File: config.mk
export PLATFORM = ihp-sg13g2
export DESIGN_NAME = txuart_sched
export DESIGN_NICKNAME = d
export VERILOG_FILES = /design/src/rtl/txuart_sched.sv
export SDC_FILE = /design/constraint.sdc
export NUM_CORES = 1
export LEC_CHECK = 0
export BUFFER_PORTS_ARGS = -buffer_cell sg13g2_buf_2
export CAP_MARGIN = 20
export CELL_PAD_IN_SITES_DETAIL_PLACEMENT = 1
export CELL_PAD_IN_SITES_GLOBAL_PLACEMENT = 1
export CORE_MARGIN = 20
export CORE_UTILIZATION = 39
export CTS_CLUSTER_DIAMETER = 80
export DETAILED_ROUTE_END_ITERATION = 8
export GPL_ROUTABILITY_DRIVEN = 0
export PLACE_DENSITY = 0.89
export RECOVER_POWER = 100
export SYNTH_ARGS = -nofsm -noshare
export SYNTH_HDL_FRONTEND = slang
export SYNTH_SLANG_ARGS = --single-unit
File: constraint.sdc
create_clock -name i_clk -period 2.78 [get_ports i_clk]
set_input_delay 0.139 -clock i_clk [delete_from_list [all_inputs] [get_ports i_clk]]
set_output_delay 0.139 -clock i_clk [all_outputs]
set_load 0.01 [all_outputs]
File: src/rtl/txuart_sched.sv
// Round-robin scheduler sharing one txuart transmitter between NREQ byte-stream
// requesters; a grant is held from a message's first byte through its last byte.
module txuart_sched #(
  parameter int unsigned NREQ = 4,
  parameter int unsigned IDW  = $clog2(NREQ)
) (
  input  logic                i_clk,
  input  logic                i_reset,
  input  logic [NREQ-1:0]     i_req_valid,
  input  logic [8*NREQ-1:0]   i_req_data,
  input  logic [NREQ-1:0]     i_req_last,
  output logic [NREQ-1:0]     o_req_ready,
  output logic                o_uart_write,
  output logic [7:0]          o_uart_data,
  input  logic                i_uart_busy,
  output logic [IDW-1:0]      o_owner,
  output logic                o_active
);

  typedef enum logic [1:0] {
    IDLE   = 2'd0,
    FETCH  = 2'd1,
    ISSUE  = 2'd2,
    SETTLE = 2'd3
  } state_t;

  state_t          state, state_d;
  logic [IDW-1:0]  last_owner, last_owner_d;
  logic [IDW-1:0]  owner_d;
  logic [IDW-1:0]  winner;
  logic [IDW-1:0]  cand;
  logic            found;
  logic            last_flag, last_flag_d;
  logic            write_d;
  logic [7:0]      data_d;
  logic            active_d;
  logic            xfer;
  logic [7:0]      owner_byte;

  // Round-robin search upward from the requester after the previous owner.
  always_comb begin
    winner = last_owner;
    found  = 1'b0;
    cand   = '0;
    for (int unsigned i = 1; i <= NREQ; i++) begin
      cand = IDW'((32'(last_owner) + i) % NREQ);
      if (!found && i_req_valid[cand]) begin
        winner = cand;
        found  = 1'b1;
      end
    end
  end

  // Only the owner may transfer, and only while the UART is idle.
  always_comb begin
    o_req_ready = '0;
    xfer        = (state == FETCH) && i_req_valid[o_owner] && !i_uart_busy;
    owner_byte  = i_req_data[32'(o_owner)*8 +: 8];
    if (xfer) begin
      o_req_ready[o_owner] = 1'b1;
    end
  end

  always_comb begin
    state_d      = state;
    write_d      = 1'b0;
    data_d       = o_uart_data;
    owner_d      = o_owner;
    active_d     = o_active;
    last_owner_d = last_owner;
    last_flag_d  = last_flag;
    case (state)
      IDLE: begin
        if (found) begin
          owner_d  = winner;
          active_d = 1'b1;
          state_d  = FETCH;
        end
      end
      FETCH: begin
        if (xfer) begin
          data_d      = owner_byte;
          last_flag_d = i_req_last[o_owner];
          write_d     = 1'b1;
          state_d     = ISSUE;
        end
      end
      ISSUE: begin
        state_d = SETTLE;
      end
      SETTLE: begin
        // Dead cycle so txuart can raise busy before the next fetch.
        if (last_flag) begin
          last_owner_d = o_owner;
          active_d     = 1'b0;
          state_d      = IDLE;
        end else begin
          state_d = FETCH;
        end
      end
      default: begin
        state_d = IDLE;
      end
    endcase
  end

  always_ff @(posedge i_clk or posedge i_reset) begin
    if (i_reset) begin
      state        <= IDLE;
      o_uart_write <= 1'b0;
      o_uart_data  <= 8'h00;
      o_owner      <= '0;
      o_active     <= 1'b0;
      last_owner   <= IDW'(NREQ - 1);
      last_flag    <= 1'b0;
    end else begin
      state        <= state_d;
      o_uart_write <= write_d;
      o_uart_data  <= data_d;
      o_owner      <= owner_d;
      o_active     <= active_d;
      last_owner   <= last_owner_d;
      last_flag    <= last_flag_d;
    end
  end

endmodule

# --- Word level (Yosys, flattened, before mapping) ---
# Index checks and enable logic that the tools add are counted.
totals:
  input_bits: 43
  ff_bits: 17
  mem_count: 0
  ramBits: 0
  latchBits: 0
  output_inout_bits: 16
  mem_bits_ro: 0
classes:
  bitwise_logic: 0
  add_sub_neg: 4
  n_eq_ne: 6
  n_shift: 1
  reduce_logical: 17
  div: 0
  n_mul: 0
  mux: 32
  order_cmp: 6
op_table:
  columns: ["operator", "n"]
  rows:
  - ["$shiftx A32 B6 Y8", 1]
  - ["$mux W1", 16]
  - ["$lt A2 B3 Y1 const B", 5]
  - ["$bmux W1 S2", 6]
  - ["$mux W2", 6]
  - ["$pmux W2 S4", 1]
  - ["$reduce_and A2 Y1", 4]
  - ["$logic_and A1 B1 Y1", 6]
  - ["$ne A2 B2 Y1 const B", 3]
  - ["$add A2 B1 Y2 const B", 2]
  - ["$add A2 B2 Y2 const B", 2]
  - ["$eq A2 B2 Y1 const B", 2]
  - ["$logic_not A1 Y1", 4]
  - ["$mux W4", 1]
  - ["$reduce_and A3 Y1", 1]
  - ["$demux W1 S2", 1]
  - ["$eq A2 B1 Y1 const B", 1]
  - ["$ge A2 B1 Y1 const B", 1]
  - ["$logic_not A2 Y1", 1]
  - ["$pmux W1 S2", 1]
  - ["$reduce_bool A2 Y1", 1]

# --- Logic depth before layout (Yosys ltp) ---
# Gate-level depths: netlist of run 1.
logic_depth:
  depth_word: 15
  depth_mapped: 5

# --- Worst setup path after synthesis of run 1 ---
# No wires, ideal clock.
synth_path:
  path_type: "register to register"
  from: "reg o_owner[1]"
  to: "reg o_uart_data[1]"
  path_slack_ns: 1.744
  n_path_buf: 2
  setup_ns: 0.122
  synth_period_minus_slack_ns: 1.036
  path_stages_with_launch: 5
  arrival_ns: 0.915
  cell_sequence: "dfrbpq_1 > buf_4 > buf_1 > mux4_1 > mux2_1"
synth_via:
  elab_chain_cells: 5
  word_cells_on_any_way: 6
synth_lines:
  columns: ["item", "line_no", "source"]
  rows:
  - ["start, declared", "16", "output logic [IDW-1:0] o_owner,"]
  - ["start signal, assigned", "120", "o_owner <= owner_d;"]
  - ["parallel branches: the longest is 5 deep, another holds $shiftx A32 B6 Y8", null, null]
  - ["end signal, assigned", "119", "o_uart_data <= data_d;"]
  - ["end, declared", "14", "output logic [7:0] o_uart_data,"]
# Several ways; the timed one is not identified. The select of a mux whose other input is x is not followed.
# A chain may end at the register's enable or synchronous reset.

# --- Worst setup path in the final report of run 1 ---
layout_path:
  from: "reg o_owner[0]"
  to: "out o_req_ready[0]"
layout_via:
  elab_chain_cells: 5
  word_cells_on_any_way: 10
layout_lines:
  columns: ["item", "line_no", "source"]
  rows:
  - ["$lt A2 B3 Y1 (implied by the code) (tied with other cells)", "60", "o_req_ready[o_owner] = 1'b1;"]
  - ["$logic_and A1 B1 Y1 (implied by the code) / $mux W1 (equally long branches)", "60, 57", null]
  - ["$mux W1 (implied by the code) / $logic_and A1 B1 Y1 (equally long branches)", "60, 57", null]
  - ["$demux W1 S2 / $logic_and A1 B1 Y1 (equally long branches)", "60, 57", null]
  - ["$mux W4 (*)", "59", "if (xfer) begin"]
  - ["end, declared", "12", "output logic [NREQ-1:0] o_req_ready,"]
# Mark *: on every way between the ends. The rest lies on a longest branch, timed or not. The select of a mux whose other input is x is not followed.

==> results of run 1 <==
registers in the layout, summed over array words and instances (netlist names):
name          cells
last_owner        2
o_active          1
o_uart_write      1
o_owner           2
last_flag         1
state             2
o_uart_data       8
worst min-delay path by stage:
stage	startpoint	end	slack, ns	depth (start not counted)
CTS	i_reset	o_uart_write$_DFF_PP0_	0.22	2
global route	i_reset	last_flag$_DFFE_PP0P_	0.22	2
global placement	o_uart_data[3]$_DFFE_PP0P_	o_uart_data[3]$_DFFE_PP0P_	0.31	1
floorplan	last_owner[0]$_DFFE_PP1P_	last_owner[0]$_DFFE_PP1P_	0.30	2
detailed placement	o_uart_data[5]$_DFFE_PP0P_	o_uart_data[5]$_DFFE_PP0P_	0.31	1
finish	i_reset	last_flag$_DFFE_PP0P_	0.22	2
layout by cell type, fill, tap and decap left out, drive strengths merged:
master,netlist,layout
buf,5,70
dfrbpq,17,17
mux2,11,11
mux4,10,10
inv,7,10
nor2,6,6
nand2,6,6
o21ai,5,5
nor3,5,5
nand3,3,3
a21oi,3,3
nand2b,3,3
nor4,2,2
nand3b,2,2
and3,2,2
a221oi,1,1
per-layer routing:
layer   GRT usage  up-vias  part of all wire
Metal5          0        -                 0
Metal4   0.003200        0             0.029
Metal1          -      481                 -
Metal3    0.09102       16              0.40
Metal2     0.1796      437              0.57
through the flow:
| stage | hold WS (ns) | total power [W] | cell area (sq um) |
|---|---|---|---|
| after CTS | 0.2248 | 0.001153 | 2437 |
| final | 0.2234 | 0.001126 | 2406 |
| after floorplan | 0.3030 | 0.0009023 | 1865 |
| after global routing | 0.2191 | 0.001185 | 2406 |
| after detailed placement | 0.3128 | 0.001047 | 2375 |
| after global placement | 0.3092 | 0.001025 | 2375 |
cells by family (layout without fill, tap and decap cells):
| kind of cell | after synthesis | after routing | synth area share |
|---|---|---|---|
| muxes | 21 | 21 | 0.3113 |
| buffers and inverters | 12 | 80 | 0.05642 |
| and+or+nand+nor | 29 | 29 | 0.1391 |
| AOI/OAI and AO/OA | 9 | 9 | 0.04669 |
| DFF | 17 | 17 | 0.4465 |
critical path, delay by kind of cell (launching register included):
| family | cells | cell delay (ns) |
|---|---|---|
| flip-flops | 1 | 0.22 |
| buffers and inverters | 3 | 0.53 |
| AND/OR/NAND/NOR | 1 | 0.19 |
cell type report:
cell class	instances	area share
clock buffers	5	0.01885
multi-input cells	59	0.3854
clock inverters	3	0.006787
flip-flops and latches	17	0.3462
inverters	7	0.01584
repair buffers	65	0.2270
where the power goes:
part | internal [W] | total [W] | switching, W
registers | 0.000491 | 0.000557 | 0.0000665
clock network | 0.0000390 | 0.000100 | 0.0000611
logic | 0.000272 | 0.000468 | 0.000196
total | 0.000802 | 0.00113 | 0.000323
==> results_dict.tcl, run 1 <==
set metrics [dict create \
    irDropWorstVdd_mv 1.919 \
    drv_cap 0 \
    final_core_utilization 0.5455 \
    postCtsSetupBuffers 0 \
    dieArea_sq_um 11910 \
    clk_latency_ns 0.20 \
    antenna_found_initial 0 \
    clockBufferDepth 2 \
    final_cells 156 \
    synth_area_leaders "dfrbpq_1 (45%), mux4_1 (20%), mux2_1 (11%)" \
    drc 0 \
    yosysMostFrequentCell "dfrbpq_1" \
    cp-start-kind "register" \
    status "completed" \
    nWellTaps 0 \
    cts_tree "done" \
    p_per_area_nw_per_um2 467.8 \
    max_freq_ghz 0.7782 \
    drive_gt1_frac 0.2949 \
    htree_levels 2 \
    cp-end-kind "output port" \
    clockRootBuffer "buf_2" \
    pre_cts_ws_ns 1.609 \
    yosysUniqueCellTypes 18 \
    cts_sinks 17 \
    setup-tns-final_ns 0 \
    worst_slack_ns 1.495 \
    r2r_start "o_owner[0]$_DFFE_PP0P_" \
    rsz0062_at_grt "no" \
    fanout_violations 0 \
    hold_class "in -> async" \
    synthCells 88 \
    period_minus_slack_ns 1.285 \
    rr_worst_depth 4 \
    tightest_slew_ns 0.2938 \
    slew_viol_final 0 \
    routed_via_density 5.987 \
    gr-usage-all-layers 0.06545 \
    cts_buffers 5 \
    crit_end "o_req_ready[0]" \
    crit_slowest_cell "dfrbpq_1" \
    seq_area_frac_synth 0.4465 \
    ant_nets 0 \
    grt_max_degree 9 \
    synth_nets 131 \
    cpMostUsedCell "buf_1" \
    routed-wl-metal4_microns 161 \
    crit_start "o_owner[0]$_DFFE_PP0P_" \
    criticalPathCategory "reg -> out" \
    leakage_nw 123.5 \
    grt-ovfl-total 0 \
    synth_common_cells "dfrbpq_1 (17), mux2_1 (11), mux4_1 (10)" \
    wl_metal3_microns 2187 \
    wl_per_cell_microns 35.17 \
    synthFlopType "dfrbpq_1" \
    drt_iter0_drc 67 \
    coreArea_sq_um 4411 \
    multi_input_area_sq_um 927.2 \
    grt_pass1_wl_microns 8064 \
    worstPathArrival_ns 1.15 \
    reg2reg_setup_slack_ns 1.56 \
    syn_area_sq_um 1865 \
    finalCritPeriodShare 0.4622 \
    path_max_fanout 7 \
    start_util 0.4229 \
    syn2layout_area_growth_pct 28.99 \
    clkTransAtPathRegs_ns 0.06 \
    place_hpwl_microns 4543 \
    layout.area.seq_sq_um 832.8 \
    yosysTopAreaCell "dfrbpq_1" \
    grt_pass1_vias 1003 \
    wl_microns 5486 \
    relSlewSlack 0.8828 \
    cts_hold_buf 0 \
    num_vias 934 \
    synth_top_area_share 0.4465 \
    reg2reg_to "o_uart_data[2]$_DFFE_PP0P_" \
    crit_chain "buf_1 > buf_1 > nor4_1 > buf_1" \
    ys_ff_latch 17 \
    routedLengthmetal2_microns 3137 \
    portBuffers 58 \
    rows 17 \
    drt-pass1-iter-count 4 \
    die_y_microns 109.2 \
    cp.required_ns 2.64 \
    fin_skew_ns 0.01004 \
    insertedDiodeCount 0 \
    cts_resized 0 \
    fin_nets 198 \
    hold_viol 0 \
    finalSetupViolations 0 \
    io_pins 59 \
    n_fill_cell 303 \
    place_inst 148 \
    syn_area_per_cell_sq_um 21.20 \
    ys_warn_count 1 \
    critical-path-max-stage-delay_ns 0.22 \
    die_x_microns 109.2 \
]
Note: power is estimated with default switching activity, not from simulation.
==> run 2: changes to the inputs <==
CORE_UTILIZATION = 36   (was 39)
PLACE_DENSITY = 0.83   (was 0.89)
clock period = 1.3 ns   (was 2.78 ns; I/O delays follow)
==> results_dict.tcl, run 2 (synthesis gave the netlist of run 1 again) <==
set metrics [dict create \
    grt-ovfl-total 0 \
    nWellTaps 0 \
    routedLengthmetal2_microns 2996 \
    pre_cts_ws_ns 0.2177 \
    gr-usage-all-layers 0.05652 \
    clkTransAtPathRegs_ns 0.04 \
    portBuffers 58 \
    io_pins 59 \
    grt_pass1_wl_microns 7322 \
    setup-tns-final_ns 0 \
    wl_microns 4988 \
    dieArea_sq_um 12540 \
    clk_latency_ns 0.18 \
    rsz0062_at_grt "no" \
    totalPowerFinal_w 0.002463 \
    tightest_slew_ns 0.2930 \
    finalSetupViolations 0 \
    stdcell_area_sq_um 2459 \
    drv_cap 0 \
    routed-wl-metal4_microns 85 \
    top_layer "Metal4" \
    die_y_microns 112.0 \
    largest-register "o_uart_data" \
    fin_skew_ns 0.003762 \
    period_minus_slack_ns 1.176 \
    syn2layout_area_growth_pct 31.81 \
    relSlewSlack 0.8831 \
    antenna_found_initial 0 \
    path_max_fanout 7 \
    htree_levels 2 \
    rr_worst_depth 4 \
    crit_start "o_owner[1]$_DFFE_PP0P_" \
    status "completed" \
    rows 18 \
    hold_viol 0 \
    wl_metal3_microns 1906 \
    hold_class "in -> async" \
    irDropWorstVdd_mv 7.347 \
    slew_viol_final 0 \
    drt_iter0_drc 60 \
    cts_sinks 17 \
    r2r_start "o_owner[0]$_DFFE_PP0P_" \
    cts_tree "done" \
    start_util 0.3833 \
    leakage_nw 147.3 \
    dpl_cell_area_sq_um 2399 \
    ant_nets 0 \
    max_freq_ghz 0.8504 \
    die_x_microns 112.0 \
    fanout_violations 0 \
    criticalPathCategory "reg -> out" \
    coreArea_sq_um 4866 \
    routed_via_density 5.834 \
    place_inst 149 \
    finalCritPeriodShare 0.9045 \
    postCtsSetupBuffers 0 \
    grt_pass1_vias 999 \
    cp-end-kind "output port" \
    grt_max_degree 9 \
    drt-pass1-iter-count 4 \
    final_cells 157 \
    largest_reg_flops 8 \
    drive_gt1_frac 0.3057 \
    cp-start-kind "register" \
    place_hpwl_microns 4270 \
    fin_nets 199 \
    clockRootBuffer "buf_4" \
    worstPathArrival_ns 1.11 \
    p_per_area_nw_per_um2 1002 \
    cts_resized 0 \
    wl_per_cell_microns 31.77 \
    layout_commonest_cell "buf_2" \
    insertedDiodeCount 0 \
    num_vias 916 \
    clockBufferDepth 2 \
    cts_buffers 5 \
    drc 0 \
    cp.required_ns 1.24 \
    worst_slack_ns 0.1241 \
    cts_hold_buf 0 \
    layout_common_cells "buf_2 (42), buf_1 (23), dfrbpq_1 (17)" \
]
==> run 2: cell types whose count changed in the layout (fill, tap and decap cells not counted), sizes merged <==
cell and change:
buf +1
==> run 2: worst paths after layout <==
| path | end | slack, ns |
|---|---|---|
| max | o_req_ready[2] | 0.12 |
| min | o_uart_write$_DFF_PP0_ | 0.10 |
| max reg2reg | o_uart_data[4]$_DFFE_PP0P_ | 0.21 |
| min reg2reg | o_uart_data[5]$_DFFE_PP0P_ | 0.32 |
| max in group asynchronous | o_uart_data[7]$_DFFE_PP0P_ | 0.90 |
| min in group i_clk | o_owner[0]$_DFFE_PP0P_ | 0.19 |
==> run 2: final cells by class <==
class                           count  area (sq um)
Timing Repair Buffer               66         571.5
Inverter                            7         38.10
Sequential cell                    17         832.8
Fill cell                         347          2408
Clock buffer                        5         72.58
Multi-Input combinational cell     59         927.2
Clock inverter                      3         16.33
==> run 2: critical path: stages, from the launching register on <==
cell	delay (ns)
dfrbpq_1	0.31
buf_8	0.16
buf_1	0.14
nand2_1	0.09
nor3_1	0.10
buf_1	0.13
==> run 2: routing by layer <==
metal   global-route usage  vias to the layer above
Metal1                   -                      486
Metal2              0.1612                      417
Metal3             0.07648                       13
Metal4                   0                        0
Metal5                   0                        -
==> run 2: report_power, final <==
group	internal (W)	switching (W)	total, W
Clock	0.000148	0.000124	0.000273
Combinational	0.000605	0.000375	0.000980
Sequential	0.00105	0.000156	0.00121
==> run 2: stage by stage <==
stage                       util  hold WS, ns
after CTS                 0.5112       0.1033
after global routing      0.5052       0.1058
after global placement    0.4929       0.2867
after floorplan                -       0.2001
after detailed placement  0.4929       0.2872
final                     0.5052       0.1037
